===== config.mk =====
export PLATFORM = asap7
export DESIGN_NAME = mvau_weight_stream_sequencer
export DESIGN_NICKNAME = d
export VERILOG_FILES = /design/src/rtl/mvau_weight_stream_sequencer.sv
export SDC_FILE = /design/constraint.sdc
export NUM_CORES = 1
export LEC_CHECK = 0
export BUFFER_PORTS_ARGS = -buffer_cell BUFx2_ASAP7_75t_R
export CAP_MARGIN = 40
export CORE_MARGIN = 2.5
export CORE_UTILIZATION = 45
export CORNER = BC
export DETAILED_ROUTE_END_ITERATION = 7
export PLACE_DENSITY_LB_ADDON = 0.1
export SLEW_MARGIN = 20
export SYNTH_ARGS = -nofsm -noshare
export SYNTH_HDL_FRONTEND = slang
export SYNTH_SLANG_ARGS = --single-unit

===== constraint.sdc =====
# times in ps, capacitances in fF
create_clock -name aclk -period 350 [get_ports aclk]
set_input_delay 35 -clock aclk [delete_from_list [all_inputs] [get_ports aclk]]
set_output_delay 35 -clock aclk [all_outputs]
set_load 10 [all_outputs]

===== src/rtl/mvau_weight_stream_sequencer.sv =====
// Weight-tile sequencer for the MVAU streaming datapath.
// Walks the weight memory nf-major / sf-minor, replays the full tile set once
// per input vector, and hands tiles downstream through a 2-deep
// first-word-fall-through buffer that hides the memory's 1-cycle read latency.
module mvau_weight_stream_sequencer #(
  parameter int unsigned SIMD     = 2,
  parameter int unsigned PE       = 2,
  parameter int unsigned TW       = 1,
  parameter int unsigned SF       = 8,
  parameter int unsigned NF       = 2,
  parameter int unsigned NUM_REPS = 4,
  parameter int unsigned ADDR_W   = 4,
  parameter int unsigned REP_T    = 2
) (
  input  logic                   aclk,
  input  logic                   aresetn,
  input  logic                   start,
  output logic                   busy,
  output logic                   done,
  output logic                   wmem_en,
  output logic [ADDR_W-1:0]      wmem_addr,
  input  logic [SIMD*PE*TW-1:0]  wmem_rdata,
  output logic [SIMD*PE*TW-1:0]  wgt_out,
  output logic                   wgt_out_v,
  input  logic                   wgt_out_rdy,
  output logic                   wgt_out_last
);

  localparam int unsigned         DW        = SIMD * PE * TW;
  localparam logic [ADDR_W-1:0]   ADDR_LAST = ADDR_W'(SF * NF - 1);
  localparam logic [REP_T-1:0]    REP_LAST  = REP_T'(NUM_REPS - 1);

  typedef enum logic [1:0] {
    S_IDLE,
    S_RUN,
    S_DRAIN,
    S_DONE
  } state_t;

  state_t            r_state;
  logic [ADDR_W-1:0] r_addr;
  logic [REP_T-1:0]  r_rep;
  logic              r_busy;
  logic              r_done;
  logic              r_inflight;
  logic              r_infl_last;
  logic [DW-1:0]     r_d0;
  logic [DW-1:0]     r_d1;
  logic              r_l0;
  logic              r_l1;
  logic [1:0]        r_cnt;

  logic              w_pop;
  logic              w_push;
  logic              w_issue;
  logic [2:0]        w_occ;

  // Issue a read only if, after this cycle's pop, buffer plus in-flight read still leaves a slot.
  always_comb begin
    w_pop   = (r_cnt != 2'd0) && wgt_out_rdy;
    w_push  = r_inflight;
    w_occ   = {1'b0, r_cnt} + {2'b00, r_inflight} - {2'b00, w_pop};
    w_issue = (r_state == S_RUN) && (w_occ < 3'd2);
  end

  assign wmem_en      = w_issue;
  assign wmem_addr    = r_addr;
  assign wgt_out      = r_d0;
  assign wgt_out_last = r_l0;
  assign wgt_out_v    = (r_cnt != 2'd0);
  assign busy         = r_busy;
  assign done         = r_done;

  // Sequencing FSM: address/replay counters plus registered busy/done.
  always_ff @(posedge aclk or negedge aresetn) begin
    if (!aresetn) begin
      r_state <= S_IDLE;
      r_addr  <= '0;
      r_rep   <= '0;
      r_busy  <= 1'b0;
      r_done  <= 1'b0;
    end else begin
      r_done <= 1'b0;
      case (r_state)
        S_IDLE: begin
          if (start) begin
            r_state <= S_RUN;
            r_busy  <= 1'b1;
            r_addr  <= '0;
            r_rep   <= '0;
          end
        end
        S_RUN: begin
          if (w_issue) begin
            if (r_addr == ADDR_LAST) begin
              r_addr <= '0;
              if (r_rep == REP_LAST) begin
                r_rep   <= '0;
                r_state <= S_DRAIN;
              end else begin
                r_rep <= r_rep + REP_T'(1);
              end
            end else begin
              r_addr <= r_addr + ADDR_W'(1);
            end
          end
        end
        S_DRAIN: begin
          if ((r_cnt == 2'd0) && !r_inflight) begin
            r_state <= S_DONE;
            r_busy  <= 1'b0;
            r_done  <= 1'b1;
          end
        end
        S_DONE: r_state <= S_IDLE;
        default: r_state <= S_IDLE;
      endcase
    end
  end

  // Read pipeline: mark the cycle the read data returns and carry its end-of-replay flag.
  always_ff @(posedge aclk or negedge aresetn) begin
    if (!aresetn) begin
      r_inflight  <= 1'b0;
      r_infl_last <= 1'b0;
    end else begin
      r_inflight <= w_issue;
      if (w_issue) begin
        r_infl_last <= (r_addr == ADDR_LAST);
      end
    end
  end

  // Two-entry shift buffer; slot 0 is always the head presented downstream.
  always_ff @(posedge aclk or negedge aresetn) begin
    if (!aresetn) begin
      r_d0  <= '0;
      r_d1  <= '0;
      r_l0  <= 1'b0;
      r_l1  <= 1'b0;
      r_cnt <= '0;
    end else begin
      case ({w_push, w_pop})
        2'b10: begin
          if (r_cnt == 2'd0) begin
            r_d0 <= wmem_rdata;
            r_l0 <= r_infl_last;
          end else begin
            r_d1 <= wmem_rdata;
            r_l1 <= r_infl_last;
          end
          r_cnt <= r_cnt + 2'd1;
        end
        2'b01: begin
          r_d0  <= r_d1;
          r_l0  <= r_l1;
          r_cnt <= r_cnt - 2'd1;
        end
        2'b11: begin
          // Count unchanged: the incoming word lands behind whatever stays buffered.
          if (r_cnt == 2'd1) begin
            r_d0 <= wmem_rdata;
            r_l0 <= r_infl_last;
          end else begin
            r_d0 <= r_d1;
            r_l0 <= r_l1;
            r_d1 <= wmem_rdata;
            r_l1 <= r_infl_last;
          end
        end
        default: begin
        end
      endcase
    end
  end

  ap_no_overflow: assert property (@(posedge aclk) disable iff (!aresetn)
    !(w_push && (r_cnt == 2'd2)));

endmodule


==> flow_summary_export.csv, run 1 <==
group,metric,value,unit
logic_synthesis,netlist_instances,139,
global_routing,grt_overflow,0,
critical_path,cp.arrival,211,ps
power_and_ir_drop,p_leak,10.13,nW
sta,post-route-period-util,70.37,%
critical_path,start_kind,"flip-flop",
placement,routabilityCongestion,0.4956,
drt,drt-total-wl,350,um
critical_path,worst-setup-path-type,"flip-flop to output pin",
drt,vias,1278,
logic_synthesis,synth_top_area_cell,"DFFASRHQNx1",
sta,rsz0062_at_grt,"no",
logic_synthesis,synth_top_cells_by_area,"DFFASRHQNx1 47%, AO21x1 10%, NOR2x1 7.3%, INVx1 5.2%, AND3x1 4.1%",
finish,multi_input_area,8.456,sq um
cts,root_buffer,"BUFx2",
logic_synthesis,synth.distinct_cells,29,
logic_synthesis,synth_seq_cells,24,
critical_path,crit_path_max_fanout,10,
global_routing,grt_use_total,3.255,%
critical_path,worstSetupEndpointType,"output pin",
status,outcome,"completed",
sta,setup_tns,0,ps
finish,layoutNonFillerInstCount,227,
cts,cts_max_level,1,
logic_synthesis,yosysTopAreaCellShare,47.13,%
sta,clock_skew,3.231,ps
cts,cts_tree,"done",
placement,dp_cells,223,
drt,ant_nets,0,
placement,dp_hpwl,278.6,um
finish,mostFrequentLayoutCells,"24 x DFFASRHQNx1, 24 x TIEHIx1, 23 x INVx1, 23 x BUFx2, 22 x AO21x1",
floorplanning,die_y,11.55,um
cts,clkLatencyLatePin,37,ps
finish,fillers,240,
sta,setup_viol,0,
cts,post_cts.repair.setup_buffers,0,
floorplanning,die_w,11.55,um
power_and_ir_drop,p_per_area,28510,nW/um^2
logic_synthesis,ys_warn_count,1,
sta,period_minus_slack,246.3,ps
floorplanning,initial_core_util,47.97,%
cts,cts_resized,0,
sta,max_freq,4.060,GHz
cts,cts.sinks,24,
cts,clkTransAtPathRegs,33,ps
drt,viasPerCell,5.630,
floorplanning,core_area,40.24,sq um
sta,max_slew_margin,75.22,%
critical_path,reg2reg_slack,158,ps
sta,final_max_slew_viol_count,0,
drt,drt_pre_antenna_iters,2,
logic_synthesis,synth.avg_cell_area,0.1389,sq um
finish,syn_to_final_growth,18.13,%
logic_synthesis,ys_seq_area_share,47.13,%
global_routing,grt_pass1_wl,577,um
hold_path,holdCritPathClass,"input pin to asynchronous set/reset pin",
floorplanning,std_cell_rows,23,
sta,hold_viol,0,
floorplanning,ios,21,
drt,drcViolationCount,0,
cts,cts_hold_buf,0,
finish,layout.nets,190,
finish,diodes,0,
finish,area.sequential,9.098,sq um
floorplanning,dieArea,133.4,sq um
finish,drive_gt1_share,23.76,%
global_routing,grt_pass1_vias,1227,
job,maxCapViolations,0,
drt,first_iter_violations,56,
cts,cts_buffers,3,
cts,cts_buffer_depth,2,
critical_path,worstPathRequired,315,ps
power_and_ir_drop,ir_drop,6.211,mV
placement,portBuffers,20,
drt,routedWlPerCell,1.542,um
logic_synthesis,synth_area,19.30,sq um
sta,worstMarginPinSlew,79.31,ps
global_routing,grt_max_degree,25,
-- routing by layer --
layer | wire length (um) | GRT usage, %
M2 | 142 | 6.921
M3 | 152 | 5.903
M4 | 31 | 1.567
M5 | 23 | 1.599
M6 | 0 | 0
M7 | 0 | 0
-- Yosys cell counts (all sizes together) --
cell       instances
DFFASRHQN         24
OA211              1
AOI221             1
OAI21              5
AO21              23
BUF                5
AOI21              1
OR2                1
OR3                6
AND3              10
AO221              1
AOI22              1
NAND2              4
AOI211             1
XNOR2              2
NOR2              16
OA21               4
AND2               5
AND4               3
TIEHI              1
INV               24
-- area by class of cell --
| cell class | count | area share, % |
|---|---|---|
| clock inverter | 1 | 0.3197 |
| sequential | 24 | 39.90 |
| tap | 46 | 5.882 |
| tie | 24 | 4.604 |
| multi-input combinational | 85 | 37.08 |
| inverter | 24 | 4.859 |
| timing repair buffer | 20 | 6.394 |
| clock buffer | 3 | 0.9591 |
-- state kept, by name, indices dropped and copies added (netlist names) --
| name | count |
|---|---|
| r_l1 | 1 |
| r_inflight | 1 |
| wgt_out | 4 |
| wgt_out_last | 1 |
| done | 1 |
| r_state | 2 |
| r_rep | 2 |
| r_d1 | 4 |
| r_infl_last | 1 |
| r_cnt | 2 |
| busy | 1 |
| wmem_addr | 4 |
-- power breakdown --
part,switching (mW),internal [mW],total (mW)
Sequential,0.0484,0.153,0.201
Combinational,0.246,0.157,0.402
Clock,0.0329,0.0135,0.0463
-- critical path, cell delays in order, from the launching register on --
cell         delay [ps]
DFFASRHQNx1          70
OA21x2               26
OA21x2               21
NAND2x2              20
INVx5                 8
BUFx2                26
-- path summary, 6_finish.rpt --
| check | from | endpoint | cells past startpoint |
|---|---|---|---|
| min in group aclk | wmem_rdata[1] | r_d1[1] | 2 |
| hold reg to reg | busy | busy | 1 |
| setup / recovery | r_inflight | wmem_en | 5 |
| hold / removal | aresetn | wgt_out_last | 1 |
| max in group asynchronous | aresetn | wmem_addr[3] | 1 |
| setup reg to reg | r_cnt[1] | wmem_addr[1] | 5 |
-- stage by stage --
stage | instance area (sq um) | utilization [%] | total power, mW | hold WS (ps) | setup slack (ps)
2_1_floorplan | 20.31 | - | 0.5681 | 18.10 | 175.7
3_3_place_gp | 22.51 | 55.94 | 0.6035 | 38.26 | 150.6
3_5_place_dp | 22.51 | 55.94 | 0.6089 | 38.52 | 149.1
4_1_cts | 22.80 | 56.67 | 0.6548 | 4.244 | 102.8
5_1_grt | 22.80 | 56.67 | 0.6758 | 2.419 | 96.71
6_report | 22.80 | 56.67 | 0.6502 | 3.921 | 103.7
-- logic make-up after synthesis --
kind of cell              after synthesis  share of synthesized area (%)
and+or+nand+nor                        45                          21.83
buffers and inverters                  29                          8.837
DFF                                    24                          47.13
other                                   1                         0.2266
xor gates and xnor gates                2                          1.662
AOI/OAI and AO/OA                      38                          20.32
Power figures use the tool's default switching activity.
==> inputs of run 2 (changes only) <==
- clock period: 350 -> 240 ps (I/O delays scaled with it)
==> run 2 against run 1 <==
Effect of this change: critical path depth rose by 1; sequential power rose by 38%; setup slack got worse by 87 ps; combinational power rose by 57%; critical path type unchanged; largest cell class unchanged; highest routed layer unchanged.
==> flow_summary_export.csv, run 2 (same netlist as run 1, synthesis figures left out) <==
group,metric,value,unit
status,outcome,"completed",
critical_path,reg2reg_slack,51,ps
critical_path,crit_path_max_fanout,9,
drt,drt_pre_antenna_iters,2,
floorplanning,die_w,11.55,um
sta,rsz0062_at_grt,"no",
placement,dp_hpwl,271.2,um
finish,fillers,239,
drt,drt-total-wl,355,um
drt,ant_nets,0,
finish,drive_gt1_share,27.75,%
finish,mostFrequentLayoutCells,"28 x BUFx2, 24 x DFFASRHQNx1, 24 x TIEHIx1",
sta,max_slew_margin,75.33,%
global_routing,grt_max_degree,25,
power_and_ir_drop,net-switching-power,481.7,uW
placement,routabilityCongestion,0.4902,
drt,vias,1356,
global_routing,grt_pass1_wl,585,um
floorplanning,initial_core_util,47.97,%
power_and_ir_drop,p_clk_share,6.8,%
drt,drcViolationCount,0,
sta,setup_tns,0,ps
finish,final_common_cell,"BUFx2",
power_and_ir_drop,ir_drop,9.662,mV
drt,viasPerCell,5.722,
power_and_ir_drop,p_per_area,41260,nW/um^2
cts,cts_tree,"done",
cts,cts_buffer_depth,2,
sta,post-route-period-util,92.83,%
power_and_ir_drop,p_int,494.6,uW
global_routing,grt_pass1_vias,1248,
floorplanning,ios,21,
drt,first_iter_violations,17,
sta,final_max_slew_viol_count,0,
sta,hold_viol,0,
placement,portBuffers,20,
floorplanning,core_area,40.24,sq um
global_routing,grt_overflow,0,
sta,max_freq,4.488,GHz
power_and_ir_drop,p_total,976.3,uW
floorplanning,dieArea,133.4,sq um
sta,setup_viol,0,
cts,clkTransAtPathRegs,31,ps
sta,period_minus_slack,222.8,ps
drt,routedWlPerCell,1.498,um
hold_path,holdCritPathClass,"input pin to asynchronous set/reset pin",
critical_path,cp.arrival,199,ps
floorplanning,std_cell_rows,23,
critical_path,worstSetupEndpointType,"output pin",
sta,worstMarginPinSlew,78.95,ps
floorplanning,die_y,11.55,um
power_and_ir_drop,power_frac_comb,64.8,%
cts,cts.sinks,24,
cts,clkLatencyLatePin,36,ps
power_and_ir_drop,p_leak,10.93,nW
job,maxCapViolations,0,
critical_path,worstPathRequired,216,ps
finish,diodes,0,
finish,syn_to_final_growth,22.58,%
critical_path,start_kind,"flip-flop",
cts,cts_max_level,1,
sta,clock_skew,2.977,ps
power_and_ir_drop,p_seq_share,28.4,%
finish,layout.nets,200,
global_routing,grt_use_total,3.219,%
power_and_ir_drop,switching_share,49.34,%
cts,root_buffer,"BUFx2",
critical_path,worst-setup-path-type,"flip-flop to output pin",
cts,cts_buffers,3,
[run 2: cell count changes in the layout (fill, tap and decap cells not counted), sizes merged]
cell and change:
BUF +10
[run 2: final cells by class]
type	count	area (sq um)	share of cell area (%)
Timing Repair Buffer	30	2.318	9.797
Clock inverter	1	0.07290	0.3081
Tap cell	46	1.341	5.669
Clock buffer	3	0.2187	0.9242
Multi-Input combinational cell	85	8.456	35.74
Sequential cell	24	9.098	38.45
Inverter	24	1.108	4.683
Tie cell	24	1.050	4.436
[run 2: routing by layer]
layer	routed length, um	vias up	global-route usage [%]	part of all wire, %
M7	0	-	0	0
M6	0	0	0	0
M5	18	0	1.297	5.1
M4	33	16	1.419	9.3
M3	160	65	5.657	45
M2	142	742	7.409	40
M1	-	533	-	-
[run 2: critical path: stages (launching register included)]
cell,delay [ps]
DFFASRHQNx1,47
BUFx6f,18
OA21x2,19
OA21x2,21
NAND2x2,20
INVx5,8
BUFx2,26
[run 2: repair_timing]
action,CTS,global route
endpoints found under the hold margin,28,0
hold buffers,5,0
resized for setup,0,0
setup buffers,0,5
endpoints found under the setup margin,0,1
[run 2: worst paths after layout]
check / startpoint / endpoint / depth (start not counted)
worst min register to register: busy / busy / 1
min in group aclk: wmem_rdata[1] / r_d1[1] / 3
worst min-delay path: aresetn / r_state[1] / 2
worst max register to register: r_cnt[0] / r_d1[0] / 5
max in group asynchronous: aresetn / wmem_addr[0] / 2
worst max-delay path: r_inflight / wmem_en / 6
[run 2: power groups by stage]
stage	sequential, mW	clock (mW)	combinational (mW)
4_1_cts	0.295	0.0693	0.590
5_1_grt	0.282	0.0739	0.659
3_5_place_dp	0.299	0	0.587
6_report	0.277	0.0668	0.633
2_1_floorplan	0.267	0	0.561
3_3_place_gp	0.297	0	0.584
[run 2: stage by stage]
stage	worst slack [ps]	util, %	instance area [sq um]	hold slack, ps	cells
floorplan	65.69	-	20.31	7.097	162
global placement	51.46	55.94	22.51	37.62	223
detailed placement	49.15	55.94	22.51	38.06	223
CTS	3.361	57.57	23.17	5.646	232
global route	11.62	58.80	23.66	3.250	237
finish	17.20	58.80	23.66	3.957	237
==> inputs of run 3 (changes only) <==
- REMOVE_ABC_BUFFERS: not set -> 1
==> run 3 against run 2 <==
Effect of this change: first-iteration DRC count is 24% higher; sequential cell count stayed put; routed wire length is 1.4% higher; sequential share of layout area is 0.26 points higher; clock skew hardly changed; count of clock-buffer cells in the layout stayed put; register-to-register slack better by 4 ps; non-clock buffer count is 1 lower; clock power is 9.7% lower; largest cell class unchanged; largest power group unchanged.
==> flow_summary_export.csv, run 3 (same netlist as run 1, synthesis figures left out) <==
group,metric,value,unit
sta,worstMarginPinSlew,83.67,ps
finish,mostFrequentLayoutCells,"28 x BUFx2, 24 x DFFASRHQNx1, 24 x TIEHIx1",
cts,clkLatencyLatePin,35,ps
finish,final_util,58.41,%
power_and_ir_drop,ir_drop,10.72,mV
sta,max_slew_margin,73.85,%
cts,cts_buffers,3,
global_routing,grt_pass1_vias,1231,
sta,holdWs,4.015,ps
drt,drt-total-wl,360,um
drt,ant_nets,0,
drt,wl_m2,141,um
critical_path,crit_path_max_fanout,9,
finish,drive_gt1_share,26.98,%
cts,cts_tree,"done",
hold_path,holdCritPathClass,"input pin to asynchronous set/reset pin",
critical_path,cp_top_family,"buffers and inverters",
critical_path,worstPathRequired,216,ps
global_routing,grt_overflow,0,
sta,setup_viol,0,
critical_path,cp-startpoint,"r_inflight",
cts,cts_resized,0,
placement,dp_hpwl,277.4,um
floorplanning,core_area,40.24,sq um
critical_path,worst-setup-path-type,"flip-flop to output pin",
sta,final_max_slew_viol_count,0,
finish,syn_to_final_growth,21.75,%
finish,multi_input_area,8.456,sq um
drt,vias,1321,
cts,cts_max_level,1,
sta,rsz0062_at_grt,"no",
floorplanning,std_cell_rows,23,
drt,drcViolationCount,0,
critical_path,path_cells,"BUFx6f -> OA21x2 -> OA21x2 -> NAND2x2 -> INVx5 -> BUFx2",
critical_path,cp.arrival,199,ps
finish,final_common_cell,"BUFx2",
sta,period_minus_slack,222.9,ps
floorplanning,die_w,11.55,um
sta,hold_viol,0,
global_routing,grt_use_total,3.307,%
job,maxCapViolations,0,
sta,fin_ws,17.07,ps
cts,cts.sinks,24,
drt,m4WireLength,28,um
drt,viasPerCell,5.621,
drt,drt_pre_antenna_iters,3,
critical_path,path_common_cell,"OA21x2",
cts,clkTransAtPathRegs,28,ps
placement,portBuffers,20,
drt,routedWlPerCell,1.532,um
sta,setup_tns,0,ps
power_and_ir_drop,p_per_area,41140,nW/um^2
drt,wl_m3,177,um
placement,dp_slack,49.23,ps
critical_path,start_kind,"flip-flop",
critical_path,path_buf_inv,3,
finish,diodes,0,
cts,root_buffer,"BUFx2",
drt,first_iter_violations,21,
finish,fillers,212,
cts,cts_buffer_depth,2,
critical_path,worstSetupEndpointType,"output pin",
sta,clock_skew,2.932,ps
finish,area.sequential,9.098,sq um
critical_path,critPathSlowestCell,"DFFASRHQNx1",
floorplanning,initial_core_util,47.97,%
sta,post-route-period-util,92.89,%
global_routing,grt_max_degree,25,
finish,layout.nets,199,
floorplanning,die_y,11.55,um
placement,routabilityCongestion,0.4790,
global_routing,grt_pass1_wl,591,um
critical_path,r2r-start,"r_cnt[0]",
status,outcome,"completed",
floorplanning,ios,21,
critical_path,max_stage_delay,47,ps
sta,max_freq,4.486,GHz
power_and_ir_drop,p_leak,10.73,nW
floorplanning,dieArea,133.4,sq um
==> run 3: worst paths after layout <==
| path | to | slack [ps] | cells past startpoint |
|---|---|---|---|
| worst min-delay path | r_d1[2] | 4 | 2 |
| max in group asynchronous | r_rep[0] | 212 | 2 |
| worst max-delay path | wmem_en | 17 | 6 |
| worst min register to register | busy | 39 | 1 |
| worst max register to register | r_d1[0] | 55 | 5 |
| min in group aclk | r_d1[3] | 12 | 3 |
==> run 3: where the power goes <==
group / switching (mW) / total, mW / internal [mW]
clock: 0.0431 / 0.0603 / 0.0172
sequential: 0.0545 / 0.278 / 0.223
combinational: 0.382 / 0.629 / 0.247
total: 0.479 / 0.967 / 0.488
==> run 3: area by class of cell <==
cell class,instances,share of cell area (%)
Timing Repair Buffer,29,9.491
Sequential cell,24,38.71
Tie cell,24,4.466
Inverter,24,4.715
Multi-Input combinational cell,85,35.98
Tap cell,46,5.707
Clock buffer,3,0.9305
==> run 3: per-stage QoR <==
stage / power (mW) / cell area, sq um / cells
floorplan: 0.7968 / 19.71 / 157
global placement: 0.8811 / 22.51 / 223
detailed placement: 0.8892 / 22.51 / 223
CTS: 0.9508 / 23.09 / 231
global route: 1.003 / 23.50 / 235
finish: 0.9669 / 23.50 / 235
==> run 3: what timing repair did <==
item	in CTS	in global routing
endpoints found under the setup margin	0	1
hold endpoints to repair	28	0
setup buffers	0	4
hold buffers	5	0
==> run 3: metal layers <==
layer  global-route usage, %  part of all wire (%)  vias to the layer above
M7                         0                     0                        -
M6                         0                     0                        0
M5                     1.116                   3.6                        0
M4                     1.064                   7.8                       17
M3                     6.465                    49                       60
M2                     7.391                    39                      714
M1                         -                     -                      530
==> run 3: worst register-to-register path, stage delays in order, from the launching register on <==
cell and delay, ps:
DFFASRHQNx1 71, NOR2x1 29, NOR2x1 16, NOR2x1 29, NOR2x1 14, AO21x1 14
